## config.mk

```make
export PLATFORM = asap7
export DESIGN_NAME = alu_issue_ctrl
export DESIGN_NICKNAME = d
export VERILOG_FILES = /design/src/rtl/alu_pkg.sv /design/src/rtl/cond_check.sv /design/src/rtl/alu_issue_ctrl.sv
export SDC_FILE = /design/constraint.sdc
export NUM_CORES = 1
export LEC_CHECK = 0
export BUFFER_PORTS_ARGS = -buffer_cell BUFx2_ASAP7_75t_R
export CORE_MARGIN = 1.5
export CORE_UTILIZATION = 43
export CORNER = TC
export CTS_CLUSTER_SIZE = 40
export DETAILED_ROUTE_END_ITERATION = 10
export PLACE_DENSITY = 0.71
export SYNTH_ARGS = -nofsm -noshare
export SYNTH_HDL_FRONTEND = slang
export SYNTH_SLANG_ARGS = --single-unit
```

## constraint.sdc

```tcl
# times in ps, capacitances in fF
create_clock -name clk -period 355 [get_ports clk]
set_input_delay 71 -clock clk [delete_from_list [all_inputs] [get_ports clk]]
set_output_delay 71 -clock clk [all_outputs]
set_load 2 [all_outputs]
```

## src/rtl/alu_pkg.sv

```systemverilog
// -----------------------------------------------------------------------------
// alu_pkg
// Shared definitions for the ALU issue controller:
//   - alu_op_e   : ALU control encodings (ADD..NOP)
//   - cond_e     : ARM-style condition codes (EQ..AL)
//   - FLAG_*     : bit positions of N/Z/C/V inside a 4-bit flag vector
//   - state_e    : issue FSM states
//   - op_illegal : true for control codes above NOP
// -----------------------------------------------------------------------------
package alu_pkg;

    typedef enum logic [3:0] {
        OP_ADD = 4'd0,
        OP_SUB = 4'd1,
        OP_AND = 4'd2,
        OP_OR  = 4'd3,
        OP_SLL = 4'd4,
        OP_SRL = 4'd5,
        OP_XOR = 4'd6,
        OP_MUL = 4'd7,
        OP_NOP = 4'd8
    } alu_op_e;

    typedef enum logic [3:0] {
        CC_EQ = 4'd0,
        CC_NE = 4'd1,
        CC_CS = 4'd2,
        CC_CC = 4'd3,
        CC_MI = 4'd4,
        CC_PL = 4'd5,
        CC_VS = 4'd6,
        CC_VC = 4'd7,
        CC_HI = 4'd8,
        CC_LS = 4'd9,
        CC_GE = 4'd10,
        CC_LT = 4'd11,
        CC_GT = 4'd12,
        CC_LE = 4'd13,
        CC_AL = 4'd14
    } cond_e;

    localparam int FLAG_N = 3;
    localparam int FLAG_Z = 2;
    localparam int FLAG_C = 1;
    localparam int FLAG_V = 0;

    typedef enum logic [1:0] {
        S_IDLE = 2'd0,
        S_EXEC = 2'd1,
        S_WAIT = 2'd2,
        S_RESP = 2'd3
    } state_e;

    // Control codes past NOP have no ALU meaning and are issued as NOP.
    function automatic logic op_illegal(input logic [3:0] op);
        return (op > 4'(OP_NOP));
    endfunction

endpackage

```

## src/rtl/cond_check.sv

```systemverilog
// -----------------------------------------------------------------------------
// cond_check
// Combinational ARM-style condition evaluator.
// Ports:
//   cond  in  4  condition code (EQ..LE, E/F = always)
//   flags in  4  architectural flags [3]=N [2]=Z [1]=C [0]=V
//   pass  out 1  1 when the condition holds for the given flags
// -----------------------------------------------------------------------------
module cond_check
    import alu_pkg::*;
(
    input  logic [3:0] cond,
    input  logic [3:0] flags,
    output logic       pass
);

    logic n_s;
    logic z_s;
    logic c_s;
    logic v_s;

    assign n_s = flags[FLAG_N];
    assign z_s = flags[FLAG_Z];
    assign c_s = flags[FLAG_C];
    assign v_s = flags[FLAG_V];

    // Condition decode; codes 14 and 15 both mean "always".
    always_comb begin
        pass = 1'b1;
        case (cond)
            4'(CC_EQ): pass = z_s;
            4'(CC_NE): pass = ~z_s;
            4'(CC_CS): pass = c_s;
            4'(CC_CC): pass = ~c_s;
            4'(CC_MI): pass = n_s;
            4'(CC_PL): pass = ~n_s;
            4'(CC_VS): pass = v_s;
            4'(CC_VC): pass = ~v_s;
            4'(CC_HI): pass = c_s & ~z_s;
            4'(CC_LS): pass = ~c_s | z_s;
            4'(CC_GE): pass = (n_s == v_s);
            4'(CC_LT): pass = (n_s != v_s);
            4'(CC_GT): pass = ~z_s & (n_s == v_s);
            4'(CC_LE): pass = z_s | (n_s != v_s);
            default:   pass = 1'b1;
        endcase
    end

endmodule

```

## src/rtl/alu_issue_ctrl.sv

```systemverilog
// -----------------------------------------------------------------------------
// alu_issue_ctrl
// Initiator side of the combinational ALU. Accepts one request at a time,
// drives registered operands/control to the ALU, holds them for the op's
// latency (MUL_LAT cycles for multiply, one otherwise), captures the result
// and flags, and returns a response. Owns the architectural NZCV register and
// evaluates the request condition against it at accept time.
// Ports:
//   clk, rst_n                clock / async active-low reset
//   req_valid/req_ready       request handshake (ready only in IDLE)
//   req_op/a/b/cond/setflags/tag  request payload
//   alu_a/alu_b/alu_control   registered drive to the ALU
//   alu_result/alu_flags      ALU outputs
//   resp_valid/resp_ready     response handshake
//   resp_result/flags/exec/err/tag  response payload
//   flags_q                   current architectural flags
// -----------------------------------------------------------------------------
module alu_issue_ctrl
    import alu_pkg::*;
#(
    parameter int WIDTH   = 32,
    parameter int MUL_LAT = 3,
    parameter int TAG_W   = 4
) (
    input  logic             clk,
    input  logic             rst_n,
    input  logic             req_valid,
    output logic             req_ready,
    input  logic [3:0]       req_op,
    input  logic [WIDTH-1:0] req_a,
    input  logic [WIDTH-1:0] req_b,
    input  logic [3:0]       req_cond,
    input  logic             req_setflags,
    input  logic [TAG_W-1:0] req_tag,
    output logic [WIDTH-1:0] alu_a,
    output logic [WIDTH-1:0] alu_b,
    output logic [3:0]       alu_control,
    input  logic [WIDTH-1:0] alu_result,
    input  logic [3:0]       alu_flags,
    output logic             resp_valid,
    input  logic             resp_ready,
    output logic [WIDTH-1:0] resp_result,
    output logic [3:0]       resp_flags,
    output logic             resp_exec,
    output logic             resp_err,
    output logic [TAG_W-1:0] resp_tag,
    output logic [3:0]       flags_q
);

    localparam logic [1:0] ST_IDLE = S_IDLE;
    localparam logic [1:0] ST_EXEC = S_EXEC;
    localparam logic [1:0] ST_WAIT = S_WAIT;
    localparam logic [1:0] ST_RESP = S_RESP;

    // A multiply only needs the WAIT state when it must be held past EXEC.
    localparam logic     MUL_MULTI = (MUL_LAT > 1) ? 1'b1 : 1'b0;
    localparam int       CNT_W     = (MUL_LAT > 2) ? $clog2(MUL_LAT) : 1;
    localparam logic [CNT_W-1:0] CNT_LOAD = CNT_W'(MUL_LAT - 1);
    localparam logic [CNT_W-1:0] CNT_ONE  = CNT_W'(1);

    logic [1:0]       state_r;
    logic [1:0]       state_nxt_s;
    logic [CNT_W-1:0] cnt_r;
    logic             pass_r;
    logic             err_r;
    logic             setflags_r;
    logic [TAG_W-1:0] tag_r;

    logic             cond_pass_s;
    logic             accept_s;
    logic             is_mul_s;
    logic             capture_s;
    logic             squash_s;
    logic             upd_flags_s;
    logic [3:0]       next_flags_s;

    cond_check u_cond_check (
        .cond  (req_cond),
        .flags (flags_q),
        .pass  (cond_pass_s)
    );

    // Handshake, capture and flag-update qualifiers.
    always_comb begin
        accept_s     = (state_r == ST_IDLE) && req_valid;
        is_mul_s     = (alu_control == 4'(OP_MUL));
        squash_s     = (state_r == ST_EXEC) && !pass_r;
        capture_s    = ((state_r == ST_EXEC) && pass_r && !(is_mul_s && MUL_MULTI)) ||
                       ((state_r == ST_WAIT) && (cnt_r == CNT_ONE));
        // err_r already forced control to NOP; both terms kept for clarity.
        upd_flags_s  = setflags_r && !err_r && (alu_control != 4'(OP_NOP));
        if (upd_flags_s) begin
            next_flags_s = alu_flags;
        end else begin
            next_flags_s = flags_q;
        end
    end

    // Next-state logic for the single-outstanding issue FSM.
    always_comb begin
        state_nxt_s = state_r;
        case (state_r)
            ST_IDLE: begin
                if (req_valid) begin
                    state_nxt_s = ST_EXEC;
                end else begin
                    state_nxt_s = ST_IDLE;
                end
            end
            ST_EXEC: begin
                if (!pass_r) begin
                    state_nxt_s = ST_RESP;
                end else if (is_mul_s && MUL_MULTI) begin
                    state_nxt_s = ST_WAIT;
                end else begin
                    state_nxt_s = ST_RESP;
                end
            end
            ST_WAIT: begin
                if (cnt_r == CNT_ONE) begin
                    state_nxt_s = ST_RESP;
                end else begin
                    state_nxt_s = ST_WAIT;
                end
            end
            ST_RESP: begin
                if (resp_ready) begin
                    state_nxt_s = ST_IDLE;
                end else begin
                    state_nxt_s = ST_RESP;
                end
            end
            default: state_nxt_s = ST_IDLE;
        endcase
    end

    // State register; req_ready is registered from the next state.
    always_ff @(posedge clk or negedge rst_n) begin
        if (!rst_n) begin
            state_r   <= ST_IDLE;
            req_ready <= 1'b1;
        end else begin
            state_r   <= state_nxt_s;
            req_ready <= (state_nxt_s == ST_IDLE);
        end
    end

    // Request capture: ALU drive registers plus request side-band.
    always_ff @(posedge clk or negedge rst_n) begin
        if (!rst_n) begin
            alu_a       <= {WIDTH{1'b0}};
            alu_b       <= {WIDTH{1'b0}};
            alu_control <= 4'(OP_NOP);
            pass_r      <= 1'b0;
            err_r       <= 1'b0;
            setflags_r  <= 1'b0;
            tag_r       <= {TAG_W{1'b0}};
        end else if (accept_s) begin
            alu_a       <= req_a;
            alu_b       <= req_b;
            alu_control <= op_illegal(req_op) ? 4'(OP_NOP) : req_op;
            pass_r      <= cond_pass_s;
            err_r       <= op_illegal(req_op);
            setflags_r  <= req_setflags;
            tag_r       <= req_tag;
        end
    end

    // Multiply hold counter: loaded at end of EXEC, counts down through WAIT.
    always_ff @(posedge clk or negedge rst_n) begin
        if (!rst_n) begin
            cnt_r <= {CNT_W{1'b0}};
        end else if ((state_r == ST_EXEC) && pass_r && is_mul_s && MUL_MULTI) begin
            cnt_r <= CNT_LOAD;
        end else if (state_r == ST_WAIT) begin
            cnt_r <= cnt_r - CNT_ONE;
        end
    end

    // Flag register and response payload; resp_* stay stable until accepted.
    always_ff @(posedge clk or negedge rst_n) begin
        if (!rst_n) begin
            flags_q     <= 4'b0000;
            resp_valid  <= 1'b0;
            resp_result <= {WIDTH{1'b0}};
            resp_flags  <= 4'b0000;
            resp_exec   <= 1'b0;
            resp_err    <= 1'b0;
            resp_tag    <= {TAG_W{1'b0}};
        end else if (capture_s) begin
            flags_q     <= next_flags_s;
            resp_valid  <= 1'b1;
            resp_result <= alu_result;
            resp_flags  <= next_flags_s;
            resp_exec   <= 1'b1;
            resp_err    <= err_r;
            resp_tag    <= tag_r;
        end else if (squash_s) begin
            resp_valid  <= 1'b1;
            resp_result <= {WIDTH{1'b0}};
            resp_flags  <= flags_q;
            resp_exec   <= 1'b0;
            resp_err    <= err_r;
            resp_tag    <= tag_r;
        end else if ((state_r == ST_RESP) && resp_ready) begin
            resp_valid  <= 1'b0;
        end
    end

endmodule

```

## asap7_excerpts/config.mk

```make
# Some lines of asap7/config.mk
# The design's config.mk overrides what is set with ?=.
export DONT_USE_CELLS          = *x1p*_ASAP7* *xp*_ASAP7*
export DONT_USE_CELLS          += SDF* ICG*
export PLACE_DENSITY ?= 0.60
export MIN_ROUTING_LAYER       ?= M2
export MIN_CLK_ROUTING_LAYER   ?= M4
export MAX_ROUTING_LAYER       ?= M7
```

## asap7_excerpts/tech.lef

```lef
# Some lines of asap7/lef/asap7_tech_1x_201209.lef
LAYER M2
  TYPE ROUTING ;
  DIRECTION HORIZONTAL ;
  WIDTH 0.018 ;
  PITCH 0.045 0.036 ;
END M2
LAYER M3
  TYPE ROUTING ;
  DIRECTION VERTICAL ;
  PITCH 0.036 ;
  WIDTH 0.018 ;
END M3
LAYER M4
  TYPE ROUTING ;
  DIRECTION HORIZONTAL ;
  PITCH 0.048 ;
  WIDTH 0.024 ;
END M4
LAYER M5
  TYPE ROUTING ;
  DIRECTION VERTICAL ;
  PITCH 0.048 ;
  WIDTH 0.024 ;
END M5
LAYER M6
  TYPE ROUTING ;
  DIRECTION HORIZONTAL ;
  PITCH 0.064 ;
  WIDTH 0.032 ;
END M6
LAYER M7
  TYPE ROUTING ;
  DIRECTION VERTICAL ;
  PITCH 0.064 ;
  WIDTH 0.032 ;
  TYPE ROUTING ;
  DIRECTION VERTICAL ;
END M7
# Some lines of asap7/lef/asap7sc7p5t_28_R_1x_220121a.lef
SITE asap7sc7p5t
  CLASS CORE ;
  SIZE 0.054 BY 0.270 ;
END asap7sc7p5t
```

## asap7_excerpts/setRC.tcl

```tcl
# Some lines of asap7/setRC.tcl
# kohm/um and fF/um, for estimates until the routed wires are extracted.
set_layer_rc -layer M2 -resistance 4.62311E-02 -capacitance 1.84542E-01
set_layer_rc -layer M3 -resistance 3.63251E-02 -capacitance 1.53955E-01
set_layer_rc -layer M4 -resistance 2.03083E-02 -capacitance 1.89434E-01
set_layer_rc -layer M5 -resistance 1.93005E-02 -capacitance 1.71593E-01
set_layer_rc -layer M6 -resistance 1.18619E-02 -capacitance 1.76146E-01
set_layer_rc -layer M7 -resistance 1.25311E-02 -capacitance 1.47030E-01
set_wire_rc -signal -resistance 3.23151E-02 -capacitance 1.73323E-01
set_wire_rc -clock -resistance 5.13971E-02 -capacitance 1.44549E-01
```

## asap7_excerpts/cells.lib

```liberty
/* Parts of the Liberty data used for synthesis and timing (excerpt, values as in the source).
   Cells: for some kinds of gate, the type with the most total area after synthesis (run 1). It also
   covers part of the worst setup path after layout (run 1). Some of that path's arcs have their
   delay table, with only the index points near the path's slews and loads. Where several tables fit
   an arc's edges, the slowest sets its delay; tables that set no delay on this path are left out.
   Units and nominal conditions, the same in each file, are given once. Other cells, attributes and
   tables are omitted. */
/* asap7/lib/NLDM/asap7sc7p5t_AO_RVT_TT_nldm_211120.lib.gz */
library (asap7sc7p5t_AO_RVT_TT_nldm_211120) {
  delay_model : table_lookup;
  capacitive_load_unit (1,ff);
  leakage_power_unit : "1pW";
  time_unit : "1ps";
  voltage_unit : "1V";
  nom_temperature : 25;
  nom_voltage : 0.7;
  operating_conditions (PVT_0P7V_25C) {
    process : 1;
    temperature : 25;
    voltage : 0.7;
  }
  lu_table_template (delay_template_7x7_x1) {
    variable_1 : input_net_transition;
    variable_2 : total_output_net_capacitance;
  }
  cell (AO21x1_ASAP7_75t_R) {
    area : 0.08748;
    leakage_power () {
      value : 121.333;
    }
    pin (Y) {
      direction : output;
      function : "(A1 * A2) + (B)";
    }
    pin (A1) {
      direction : input;
      capacitance : 0.556025;
    }
    pin (A2) {
      direction : input;
      capacitance : 0.57002;
    }
    pin (B) {
      direction : input;
      capacitance : 0.570737;
    }
  }
  cell (AOI21x1_ASAP7_75t_R) {
    area : 0.11664;
    pin (Y) {
      direction : output;
      function : "(!A1 * !B) + (!A2 * !B)";
      timing () {
        related_pin : "B";
        timing_sense : negative_unate;
        timing_type : combinational;
        when : "(A1 * !A2)";
        cell_fall (delay_template_7x7_x1) {
          index_1 ("10, 20, 40");
          index_2 ("5.76, 11.52");
          values ( \
            "21.1245, 35.29", \
            "24.5138, 38.6495", \
            "31.7754, 45.9512" \
          );
        }
      }
    }
    pin (A1) {
      direction : input;
      capacitance : 1.11252;
    }
    pin (A2) {
      direction : input;
      capacitance : 0.963289;
    }
    pin (B) {
      direction : input;
      capacitance : 1.13437;
    }
  }
}
/* asap7/lib/NLDM/asap7sc7p5t_INVBUF_RVT_TT_nldm_220122.lib.gz */
library (asap7sc7p5t_INVBUF_RVT_TT_nldm_211120) {
  lu_table_template (delay_template_7x7_x1) {
    variable_1 : input_net_transition;
    variable_2 : total_output_net_capacitance;
  }
  cell (BUFx2_ASAP7_75t_R) {
    area : 0.0729;
    leakage_power () {
      value : 136.426;
    }
    pin (Y) {
      direction : output;
      function : "A";
    }
    pin (A) {
      direction : input;
      capacitance : 0.534279;
    }
  }
  cell (BUFx6f_ASAP7_75t_R) {
    area : 0.1458;
    pin (Y) {
      direction : output;
      function : "A";
      timing () {
        related_pin : "A";
        timing_sense : positive_unate;
        timing_type : combinational;
        cell_fall (delay_template_7x7_x1) {
          index_1 ("40, 80, 160");
          index_2 ("5.76, 11.52, 23.04");
          values ( \
            "29.6023, 33.501, 40.2615", \
            "38.1133, 42.1747, 49.1103", \
            "49.6562, 54.0969, 61.3466" \
          );
        }
      }
    }
    pin (A) {
      direction : input;
      capacitance : 1.20287;
    }
  }
  cell (INVx1_ASAP7_75t_R) {
    area : 0.04374;
    leakage_power () {
      value : 51.1588;
    }
    pin (Y) {
      direction : output;
      function : "!A";
    }
    pin (A) {
      direction : input;
      capacitance : 0.619928;
    }
  }
  cell (INVx3_ASAP7_75t_R) {
    area : 0.0729;
    pin (Y) {
      direction : output;
      function : "!A";
      timing () {
        related_pin : "A";
        timing_sense : negative_unate;
        timing_type : combinational;
        cell_rise (delay_template_7x7_x1) {
          index_1 ("40, 80");
          index_2 ("2.88, 5.76");
          values ( \
            "17.0825, 23.2044", \
            "23.0968, 31.5099" \
          );
        }
      }
    }
    pin (A) {
      direction : input;
      capacitance : 1.76686;
    }
  }
}
/* asap7/lib/NLDM/asap7sc7p5t_OA_RVT_TT_nldm_211120.lib.gz */
library (asap7sc7p5t_OA_RVT_TT_nldm_211120) {
  lu_table_template (delay_template_7x7_x1) {
    variable_1 : input_net_transition;
    variable_2 : total_output_net_capacitance;
  }
  cell (OA21x2_ASAP7_75t_R) {
    area : 0.10206;
    pin (Y) {
      direction : output;
      function : "(A1 * B) + (A2 * B)";
      timing () {
        related_pin : "B";
        timing_sense : positive_unate;
        timing_type : combinational;
        when : "(A1 * !A2)";
        cell_rise (delay_template_7x7_x1) {
          index_1 ("10, 20, 40");
          index_2 ("1.44, 2.88");
          values ( \
            "22.9436, 26.6196", \
            "25.2324, 28.9025", \
            "29.2952, 33.0099" \
          );
        }
      }
    }
    pin (A1) {
      direction : input;
      capacitance : 0.554684;
    }
    pin (A2) {
      direction : input;
      capacitance : 0.584891;
    }
    pin (B) {
      direction : input;
      capacitance : 0.572654;
    }
  }
}
/* asap7/lib/NLDM/asap7sc7p5t_SEQ_RVT_TT_nldm_220123.lib */
library (asap7sc7p5t_SEQ_RVT_TT_nldm_220123) {
  lu_table_template (delay_template_7x7) {
    variable_1 : input_net_transition;
    variable_2 : total_output_net_capacitance;
  }
  cell (DFFASRHQNx1_ASAP7_75t_R) {
    area : 0.37908;
    leakage_power () {
      value : 288.555;
    }
    pin (QN) {
      direction : output;
      function : "IQN";
      timing () {
        related_pin : "CLK";
        timing_sense : non_unate;
        timing_type : rising_edge;
        cell_fall (delay_template_7x7) {
          index_1 ("10, 20, 40");
          index_2 ("5.76, 11.52");
          values ( \
            "82.3745, 103.994", \
            "85.7377, 107.359", \
            "91.4094, 113.046" \
          );
        }
      }
    }
    pin (CLK) {
      direction : input;
      capacitance : 0.462899;
    }
    pin (D) {
      direction : input;
      capacitance : 0.561679;
    }
    pin (RESETN) {
      direction : input;
      capacitance : 0.73979;
    }
    pin (SETN) {
      direction : input;
      capacitance : 1.07945;
    }
    ff (IQN,IQNN) {
      clear : "!SETN";
      clocked_on : "CLK";
      next_state : "!D";
      preset : "!RESETN";
    }
  }
}
/* asap7/lib/NLDM/asap7sc7p5t_SIMPLE_RVT_TT_nldm_211120.lib.gz */
library (asap7sc7p5t_SIMPLE_RVT_TT_nldm_211120) {
  lu_table_template (delay_template_7x7_x1) {
    variable_1 : input_net_transition;
    variable_2 : total_output_net_capacitance;
  }
  cell (AND2x2_ASAP7_75t_R) {
    area : 0.08748;
    leakage_power () {
      value : 149.786;
    }
    pin (Y) {
      direction : output;
      function : "(A * B)";
    }
    pin (A) {
      direction : input;
      capacitance : 0.483326;
    }
    pin (B) {
      direction : input;
      capacitance : 0.526322;
    }
  }
  cell (AND4x2_ASAP7_75t_R) {
    area : 0.11664;
    pin (Y) {
      direction : output;
      function : "(A * B * C * D)";
      timing () {
        related_pin : "B";
        timing_sense : positive_unate;
        timing_type : combinational;
        cell_rise (delay_template_7x7_x1) {
          index_1 ("20, 40");
          index_2 ("2.88, 5.76");
          values ( \
            "42.3004, 49.9744", \
            "47.066, 54.6744" \
          );
        }
      }
    }
    pin (A) {
      direction : input;
      capacitance : 0.594102;
    }
    pin (B) {
      direction : input;
      capacitance : 0.551155;
    }
    pin (C) {
      direction : input;
      capacitance : 0.548683;
    }
    pin (D) {
      direction : input;
      capacitance : 0.565816;
    }
  }
  cell (NAND2x1_ASAP7_75t_R) {
    area : 0.08748;
    pin (Y) {
      direction : output;
      function : "(!A) + (!B)";
      timing () {
        related_pin : "B";
        timing_sense : negative_unate;
        timing_type : combinational;
        cell_rise (delay_template_7x7_x1) {
          index_1 ("10, 20, 40, 80");
          index_2 ("0.72, 1.44");
          values ( \
            "10.162, 13.1686", \
            "13.3084, 16.7799", \
            "17.7759, 22.5123", \
            "24.1527, 30.6965" \
          );
        }
      }
    }
    pin (A) {
      direction : input;
      capacitance : 0.990183;
    }
    pin (B) {
      direction : input;
      capacitance : 0.990331;
    }
  }
}
```

## Word-level counts from Yosys, hierarchy flattened

Cells that the tools add are included.

| storage, ports and cells | value |
|---|---|
| logic and storage cells | 91 |
| register bits after elaboration | 127 |
| input port bits | 117 |
| output and inout bits | 116 |

| operators by class | value |
|---|---|
| equal/unequal tests | 21 |
| order comparisons | 1 |
| bitwise logic cells | 8 |
| mux-type cells | 24 |
| reduce and logical (&&, ||, !) cells | 19 |
| add/subtract/negate cells | 1 |

Operators with widths:

| operator | count |
|---|---|
| two-way mux 32 bit | 2 |
| equality test 4 bit, second input constant | 6 |
| two-way mux 4 bit | 6 |
| equality test 4 x 3 -> 1 bit, second input constant | 5 |
| one-hot mux 1 bit (14 select lines) | 1 |
| two-way mux 1 bit | 11 |
| logical AND 1 bit | 9 |
| equality test 4 x 2 -> 1 bit, second input constant | 2 |
| one-hot mux 2 bit (4 select lines) | 1 |
| two-way mux 2 bit | 3 |
| equality test 2 x 1 -> 1 bit, second input constant | 2 |
| equality test 2 bit, second input constant | 2 |
| equality test 4 x 1 -> 1 bit, second input constant | 1 |
| greater-than comparator 4 bit, second input constant | 1 |
| zero test 2 bit | 2 |
| zero test 4 bit | 1 |
| != test 4 bit, second input constant | 1 |
| NOT 1 bit | 4 |
| nonzero test 2 bit | 2 |
| zero test 1 bit | 3 |
| nonzero test 3 bit | 1 |
| bitwise AND 1 bit | 2 |
| bitwise OR 1 bit | 2 |
| subtractor 2 x 1 -> 2 bit, second input constant | 1 |
| 3 further kinds | 3 |

## Logic depth before layout (Yosys ltp)

Gate-level depths: netlist (run 1).

| depth | value |
|---|---|
| depth in word-level cells | 5 |
| mapped depth | 7 |
| depth with buffers taken out | 5 |

## By module

A second synthesis (run 1) with hierarchy kept.

| second synthesis, totals | value |
|---|---|
| cell total of the unflattened synthesis | 547 |
| area, all modules | 82.742 um^2 |

Modules (own cells, without submodules):

| module | times used | area an instance (um^2) | cells each | sequential area each (um^2) |
|---|---|---|---|---|
| alu_issue_ctrl | 1 | 80.409 | 525 | 48.143 |
| cond_check | 1 | 2.333 | 22 | 0.000 |

## Least setup slack after synthesis (run 1)

No wires, ideal clock.

| path | value |
|---|---|
| kind | register -> register |
| start | reg state_r[1] |
| end | reg resp_flags[0] |
| required time | 334.6 ps |
| library setup time | 20.4 ps |
| clock period less this slack | 254.5 ps |
| stages on the path, launching flop included | 7 |
| data arrival time | 234.1 ps |
| path slack | 100.5 ps |
| buffers on the path | 1 |
| cells stage by stage | DFFASRHQNx1 -> BUFx6f -> INVx3 -> AND4x2 -> AOI21x1 -> NOR2x1 -> OA211x2 |

| on the way | value |
|---|---|
| cells in the longest elaborated chain, start to end | 5 |
| elaborated cells on any way between the ends | 9 |
| those cells by class | eq/ne (2); mux (1); reduce/logical (6) |

RTL lines:

| what | RTL line | text |
|---|---|---|
| start: declaration | alu_issue_ctrl.sv:61 | `logic [1:0] state_r;` |
| start signal: assignment | alu_issue_ctrl.sv:143 | `state_r <= state_nxt_s;` |
| equality test 2 x 1 -> 1 bit | alu_issue_ctrl.sv:87, alu_issue_ctrl.sv:88 |  |
| logical AND 1 bit (2 in series) | alu_issue_ctrl.sv:88 | `capture_s = ((state_r == ST_EXEC) && pass_r && !(is_mul_s && MUL_MULTI)) \|\|` |
| logical OR 1 bit | alu_issue_ctrl.sv:88 |  |
| two-way mux 4 bit / nonzero test 2 bit (equally long branches) | -- |  |
| end signal: assignment | alu_issue_ctrl.sv:194 | `resp_flags <= next_flags_s;` |
| end signal: assignment | alu_issue_ctrl.sv:201 | `resp_flags <= flags_q;` |
| end: declaration | alu_issue_ctrl.sv:43 | `output logic [3:0] resp_flags,` |

Parallel ways exist; a longest one is shown, timed or not.
A chain may end at the register's enable or synchronous reset.

## Worst setup path after layout (run 1)

| path | value |
|---|---|
| start | reg state_r[1] |
| end | reg resp_err |

| on the way | value |
|---|---|
| cells in the longest elaborated chain, start to end | 5 |
| elaborated cells on any way between the ends | 9 |
| those cells by class | eq/ne (2); mux (1); reduce/logical (6) |

RTL lines:

| what | RTL line | text |
|---|---|---|
| equality test 2 x 1 -> 1 bit | alu_issue_ctrl.sv:87, alu_issue_ctrl.sv:88 |  |
| logical AND 1 bit (2 in series) | alu_issue_ctrl.sv:88 |  |
| logical OR 1 bit | alu_issue_ctrl.sv:88 |  |
| two-way mux 1 bit / nonzero test 2 bit (equally long branches) | -- |  |
| end signal: assignment | alu_issue_ctrl.sv:196 | `resp_err <= err_r;` |
| end signal: assignment | alu_issue_ctrl.sv:203 | `resp_err <= err_r;` |
| end: declaration | alu_issue_ctrl.sv:45 | `output logic resp_err,` |

Parallel ways exist; a longest one is shown, timed or not.

## Cells and area after synthesis (run 1), for the excerpt's cell types

Cells by type:

| cell type | count | total area (um^2) |
|---|---|---|
| DFFASRHQNx1 | 127 | 48.143 |
| AO21x1 | 85 | 7.436 |
| AND2x2 | 68 | 5.949 |
| INVx1 | 128 | 5.599 |
| BUFx2 | 22 | 1.604 |
| OA21x2 | 12 | 1.225 |
| NAND2x1 | 11 | 0.962 |
| AOI21x1 | 4 | 0.467 |
| AND4x2 | 2 | 0.233 |
| BUFx6f | 1 | 0.146 |
| INVx3 | 1 | 0.073 |
| other types (20) | 87 | 10.293 |
| total | 548 | 82.129 |

## Worst setup path after layout (run 1), arc by arc

Loads are pin plus wire capacitance. Wire resistance can move a delay away from a plain table lookup.

| launch | value |
|---|---|
| kind | register -> register |
| launch clock arrival | 81.4 ps |

Arcs:

| cell type | arc | edge in and out | wire delay to the input (ps) | slew at the input (ps) | output load (fF) | arc delay (ps) | arrival at the output (ps) |
|---|---|---|---|---|---|---|---|
| DFFASRHQNx1 | CLK to QN | rise to fall | 0.0 | 14.2 | 6.61 | 86.8 | 168.1 |
| INVx3 | A to Y | fall to rise | 0.4 | 63.7 | 3.74 | 22.8 | 191.3 |
| AND4x2 | B to Y | rise to rise | 0.3 | 26.9 | 3.77 | 46.2 | 237.8 |
| AOI21x1 | B to Y | rise to fall | 0.3 | 29.0 | 11.46 | 40.2 | 278.4 |
| BUFx6f | A to Y | fall to fall | 1.1 | 80.5 | 16.57 | 42.6 | 322.1 |
| NAND2x1 | B to Y | fall to rise | 5.0 | 32.5 | 0.66 | 15.7 | 342.8 |
| OA21x2 | B to Y | rise to rise | 0.1 | 18.0 | 0.77 | 23.0 | 365.9 |

| at the end point | value |
|---|---|
| data arrival time | 366.0 ps |
| required time | 416.5 ps |
| path slack | 50.5 ps |

==> metrics.cfg, run 1 <==
[timing]
finalSetupViolations=0
rsz0062_at_grt=no
finalHoldViolations=0
finalClockSkew_ps=4.611
relSlewSlack=0.5156
worst_pin_slew_ps=155.0
fmax_mhz=3284
worst_slack_ps=50.52
drv_slew=0
period_minus_slack_ps=304.5
fin_setup_tns_ps=0
timing.final.crit_share=0.8577
whs_ps=8.726

[run]
cap_violations=0

[clock_tree]
cts_tree=built
clk_latency_ps=82
cts_setup_buffers=0
ctsResizeCount=0
clk_pin_slew_ps=15
cts_made_buffers=17
htreeDepth=4
cts_buffer_depth=2
cts_sinks=127
cts_root_buffer=BUFx4

[drt]
wirelength_um=1927
drtIter0Drc=120
drt_pass1_iterations=3
wl_m3_um=828
wl_m4_um=235
wl_m2_um=655
wl_per_cell_um=1.887
via_count=6051
drcViolationCount=0
viasPerCell=5.927
ant_nets=0

[layout]
nFillCells=1053
layout-drive-gt1-share=0.4180
final_nets=1025
areaGrowthSynthToFinish_pct=36.38
seq_area_um2=48.14
antenna_cells=0
fin_cells=1021
multi_input_area_um2=25.94

[die]
initial_core_util=0.4418
core_area_um2=185.9
die_area_um2=282.9
die_h_um=16.82
pin_count=233
fp.dieW_um=16.82
rows=50

[synthesis]
yosys.area_share.simple=0.1207
async_flop_share=1.000
synth_flop_cell=DFFASRHQNx1
avgSynthCellArea_um2=0.1499
ys_ff_latch=127
synth_top_area_share=0.5862
synth_cell_types=31
synth_comb_area_leader=compound AO/OA/AOI/OAI gates
synthCells=548
ys_top_cells_by_area=DFFASRHQNx1 (59%), AO21x1 (9.1%), AND2x2 (7.2%)
syn-cell-area_um2=82.13
synthXorXnorAreaFrac=0.007811
yosysSeqAreaShare=0.5862
yosysMostFrequentCell=INVx1
synth_area_leader_cell=DFFASRHQNx1
synth_fa_ha_area_frac=0
yosysWarningCount=1
synthTopCellsByCount=INVx1 (128), DFFASRHQNx1 (127), AO21x1 (85), AND2x2 (68)
synth_compound_area_frac=0.1873

[critical_path]
cpPeakStageDelay_ps=87
critPathRequiredTime_ps=416
cp.arrival_ps=366
crit_path_cell_trace=INVx3 -> AND4x2 -> AOI21x1 -> BUFx6f -> NAND2x1 -> OA21x2
critPathMaxFanout=28
crit_type=reg2reg
endpoint_kind=flop
critPathLaunchType=flop
worst_path_max_delay_cell=DFFASRHQNx1

[pwr]
sw_frac_of_total=0.3470
peakVddDrop_mv=4.945
p_int_w=0.001399
p_switching_w=0.0007435
finalPower_w=0.002143
seqPwrFrac=0.359
leakage_nw=77.13
p_comb_frac=0.430
pwr_density_cell_mw_per_mm2=19130
power_frac_clock=0.211

[grt]
grt_pass1_wl_um=2997
grt_overflow=0
grt_pass1_vias=5759
grt_max_degree=81
track_usage=0.08315

[worst_hold_path]
hold_path_class=in2reg

[outcome]
run_status=finished, final reports clean

[placed_design]
dp_hpwl_um=1517
gp_congestion=0.5582
post-place-ws_ps=61.64
dp.cells=987
numPortBuffers=232

-- per-layer routing --
| layer | vias to the layer above | track usage | share of wire |
|---|---|---|---|
| M4 | 172 | 0.05110 | 0.12 |
| M5 | 0 | 0.05453 | 0.11 |
| M6 | 0 | 0 | 0 |
| M3 | 393 | 0.1456 | 0.43 |
| M7 | - | 0 | 0 |
| M2 | 3175 | 0.1643 | 0.34 |
| M1 | 2311 | - | - |
-- layout make-up --
type / count / share of cell area
Tie cell: 127 / 0.04960
Tap cell: 100 / 0.02603
Inverter: 130 / 0.05116
Multi-Input combinational cell: 261 / 0.2316
Timing Repair Buffer: 244 / 0.1639
Clock inverter: 9 / 0.007680
Sequential cell: 127 / 0.4298
Clock buffer: 23 / 0.04022
-- power groups by stage --
stage / Clock (W) / Combinational [W] / Sequential (W)
detailed placement: 0 / 0.000927 / 0.000778
global route: 0.000474 / 0.000976 / 0.000779
CTS: 0.000459 / 0.000931 / 0.000770
finish: 0.000452 / 0.000922 / 0.000769
floorplan: 0 / 0.000658 / 0.000759
global placement: 0 / 0.000923 / 0.000774
-- sequential cells by signal (all words and copies together), names as in the netlist --
| name | count |
|---|---|
| alu_control | 4 |
| resp_tag | 4 |
| flags_q | 4 |
| tag_r | 4 |
| resp_result | 32 |
| resp_err | 1 |
| cnt_r | 2 |
| err_r | 1 |
| resp_flags | 4 |
| resp_valid | 1 |
| resp_exec | 1 |
| alu_a | 32 |
| state_r | 2 |
| req_ready | 1 |
| alu_b | 32 |
| setflags_r | 1 |
| pass_r | 1 |
-- cells by family after synthesis --
| kind of cell | after synthesis |
|---|---|
| xor gates and xnor gates | 4 |
| AOI/OAI and AO/OA | 146 |
| and+or+nand+nor | 111 |
| DFF | 127 |
| other | 1 |
| buffers and inverters | 159 |
-- what timing repair did --
item / in CTS / in global routing
hold buffers: 0 / 2
setup endpoints to repair: 0 / 0
hold endpoints to repair: 0 / 2
-- path summary, 6_finish.rpt --
| path | depth (start not counted) | end | slack (ps) | start |
|---|---|---|---|---|
| setup / recovery | 6 | resp_err$_DFFE_PN0P_ | 51 | state_r[1]$_DFF_PN0_ |
| hold / removal | 2 | tag_r[0]$_DFFE_PN0P_ | 9 | req_tag[0] |
| setup reg to reg | 6 | resp_err$_DFFE_PN0P_ | 51 | state_r[1]$_DFF_PN0_ |
| hold reg to reg | 1 | resp_flags[2]$_DFFE_PN0P_ | 61 | resp_flags[2]$_DFFE_PN0P_ |
| max in group asynchronous | 3 | alu_a[27]$_DFFE_PN0P_ | 234 | rst_n |
| min in group asynchronous | 2 | alu_b[24]$_DFFE_PN0P_ | 18 | rst_n |
-- cell usage in the layout, fill, tap and decap left out, types with 2 or more instances in the layout --
cell and instances:
OA21x2 12, BUFx2 233, BUFx3 4, AND3x1 8, TIEHIx1 127, INVx4 2
OR3x1 7, AOI21x1 4, AND4x2 2, INVx5 3, AO22x1 22, OR2x2 3
BUFx10 19, NOR2x1 7, AO22x2 10, OA211x2 7, DFFASRHQNx1 127, INVx6 2
AO21x1 85, BUFx6f 7, XNOR2x2 3, INVx3 3, INVx1 128, AND2x2 68
BUFx8 3, AOI221x1 3, NAND2x1 11, OR4x1 2
-- stage by stage --
step,area [um2],util
after floorplan,87.64,-
after global placement,106.5,0.5729
after detailed placement,106.5,0.5729
after CTS,111.9,0.6017
after global routing,112.0,0.6025
final,112.0,0.6025
-- worst max-delay path, delay by kind of cell, from the launching register on --
kind                   cells  cell delay (ps)
and+or+nand+nor            2               62
AOI/OAI and AO/OA          2               63
DFF                        1               87
buffers and inverters      2               65
Note: power is estimated with default switching activity, not from simulation.
==> run 2, diff against run 1 <==
--- a/config.mk
+++ b/config.mk
@@ -6,6 +6,7 @@
 export NUM_CORES = 1
 export LEC_CHECK = 0
 export BUFFER_PORTS_ARGS = -buffer_cell BUFx2_ASAP7_75t_R
+export CORE_ASPECT_RATIO = 0.7
 export CORE_MARGIN = 1.5
 export CORE_UTILIZATION = 43
 export CORNER = TC
==> metrics.cfg, run 2 (synthesis results as in run 1) <==
[outcome]
run_status=finished, final reports clean

[drt]
via_count=6207
drtIter0Drc=114
viasPerCell=6.164
wl_per_cell_um=1.997
drt_pass1_iterations=4
drcViolationCount=0
ant_nets=0
wirelength_um=2011

[critical_path]
critPathMaxFanout=10
endpoint_kind=flop
cp.arrival_ps=356
crit_type=reg2reg
critPathRequiredTime_ps=418
critPathLaunchType=flop

[timing]
finalHoldViolations=0
period_minus_slack_ps=293.1
worst_pin_slew_ps=122.6
rsz0062_at_grt=no
drv_slew=0
fin_setup_tns_ps=0
whs_ps=9.026
timing.final.crit_share=0.8255
fmax_mhz=3412
finalSetupViolations=0
relSlewSlack=0.6168
finalClockSkew_ps=5.055

[layout]
final_nets=1027
layout-drive-gt1-share=0.4193
antenna_cells=0
layout_commonest_cell=BUFx2
layout_common_cells=BUFx2 (234), INVx1 (128), DFFASRHQNx1 (127), TIEHIx1 (127), AO21x1 (85)
utilization=0.5959
nFillCells=1037
multi_input_area_um2=25.94
reg_top3=alu_a x32, alu_b x32, resp_result x32
seq_area_um2=48.14
areaGrowthSynthToFinish_pct=35.51

[worst_hold_path]
hold_path_class=in2reg

[clock_tree]
clk_latency_ps=82
ctsResizeCount=0
cts_root_buffer=BUFx4
cts_buffer_depth=2
cts_made_buffers=17
cts_tree=built
cts_sinks=127
htreeDepth=4
clk_pin_slew_ps=15

[grt]
track_usage=0.08572
grt_max_degree=59
grt_overflow=0
grt_pass1_vias=5678
grt_pass1_wl_um=3083

[die]
initial_core_util=0.4397
pin_count=233
core_area_um2=186.8
die_area_um2=284.2
rows=42
fp.dieW_um=19.52
die_h_um=14.56

[placed_design]
dp_hpwl_um=1572
gp_congestion=0.5397
numPortBuffers=232

[pwr]
leakage_nw=76.69
pwr_density_cell_mw_per_mm2=19100
peakVddDrop_mv=10.32

[run]
cap_violations=0

## run 2: changes by cell type in the layout (fill, tap and decap cells not counted)
cell / delta
BUFx10: -1
INVx3: +1
INVx6: -2
INVx4: +2
BUFx3: +3
BUFx6f: -1
INVx5: +1
BUFx8: -2
BUFx2: +1
## run 2: worst max-delay path, cell delays in order (launching register included)
cell and delay (ps):
DFFASRHQNx1 86, INVx3 22, AND4x2 46, AOI21x1 31, NOR2x1 45, OA211x2 40
## run 2: layout make-up
| cell class | count | area share |
|---|---|---|
| Clock buffer | 21 | 0.03616 |
| Clock inverter | 11 | 0.008778 |
| Inverter | 130 | 0.05149 |
| Multi-Input combinational cell | 261 | 0.2331 |
| Sequential cell | 127 | 0.4326 |
| Tap cell | 84 | 0.02201 |
| Tie cell | 127 | 0.04991 |
| Timing Repair Buffer | 246 | 0.1660 |
## run 2: final timing paths
path	start	endpoint	slack, ps	cells past startpoint
max	state_r[1]$_DFF_PN0_	resp_flags[0]$_DFFE_PN0P_	62	5
max reg2reg	state_r[1]$_DFF_PN0_	resp_flags[0]$_DFFE_PN0P_	62	5
min in group asynchronous	rst_n	resp_result[22]$_DFFE_PN0P_	9	2
min reg2reg	resp_flags[3]$_DFFE_PN0P_	resp_flags[3]$_DFFE_PN0P_	61	1
min	alu_result[29]	resp_result[29]$_DFFE_PN0P_	9	2
max in group asynchronous	rst_n	tag_r[0]$_DFFE_PN0P_	237	3
## run 2: routing by layer
metal | up-vias | wire [um] | GRT usage
M3 | 461 | 834 | 0.1457
M5 | 2 | 189 | 0.04952
M7 | - | 0 | 0
M6 | 0 | 2 | 0
M4 | 162 | 236 | 0.03752
M1 | 2315 | - | -
M2 | 3267 | 748 | 0.1952
## run 2: what timing repair did
action,CTS,global route
hold buffers,2,0
hold endpoints to repair,3,0
setup buffers,0,0
## run 2: stage by stage
stage / setup slack, ps / area (um2) / cells / total power (W)
global route: 50.76 / 111.3 / 1007 / 0.002210
detailed placement: 65.92 / 106.1 / 973 / 0.001711
global placement: 69.08 / 106.1 / 973 / 0.001701
finish: 61.94 / 111.3 / 1007 / 0.002126
floorplan: 100.5 / 87.64 / 674 / 0.001417
CTS: 63.40 / 111.3 / 1007 / 0.002142
## run 2: power by group
group	total [W]	internal, W	switching (W)
Clock	0.000431	0.000247	0.000184
Combinational	0.000931	0.000444	0.000488
Sequential	0.000764	0.000684	0.0000798
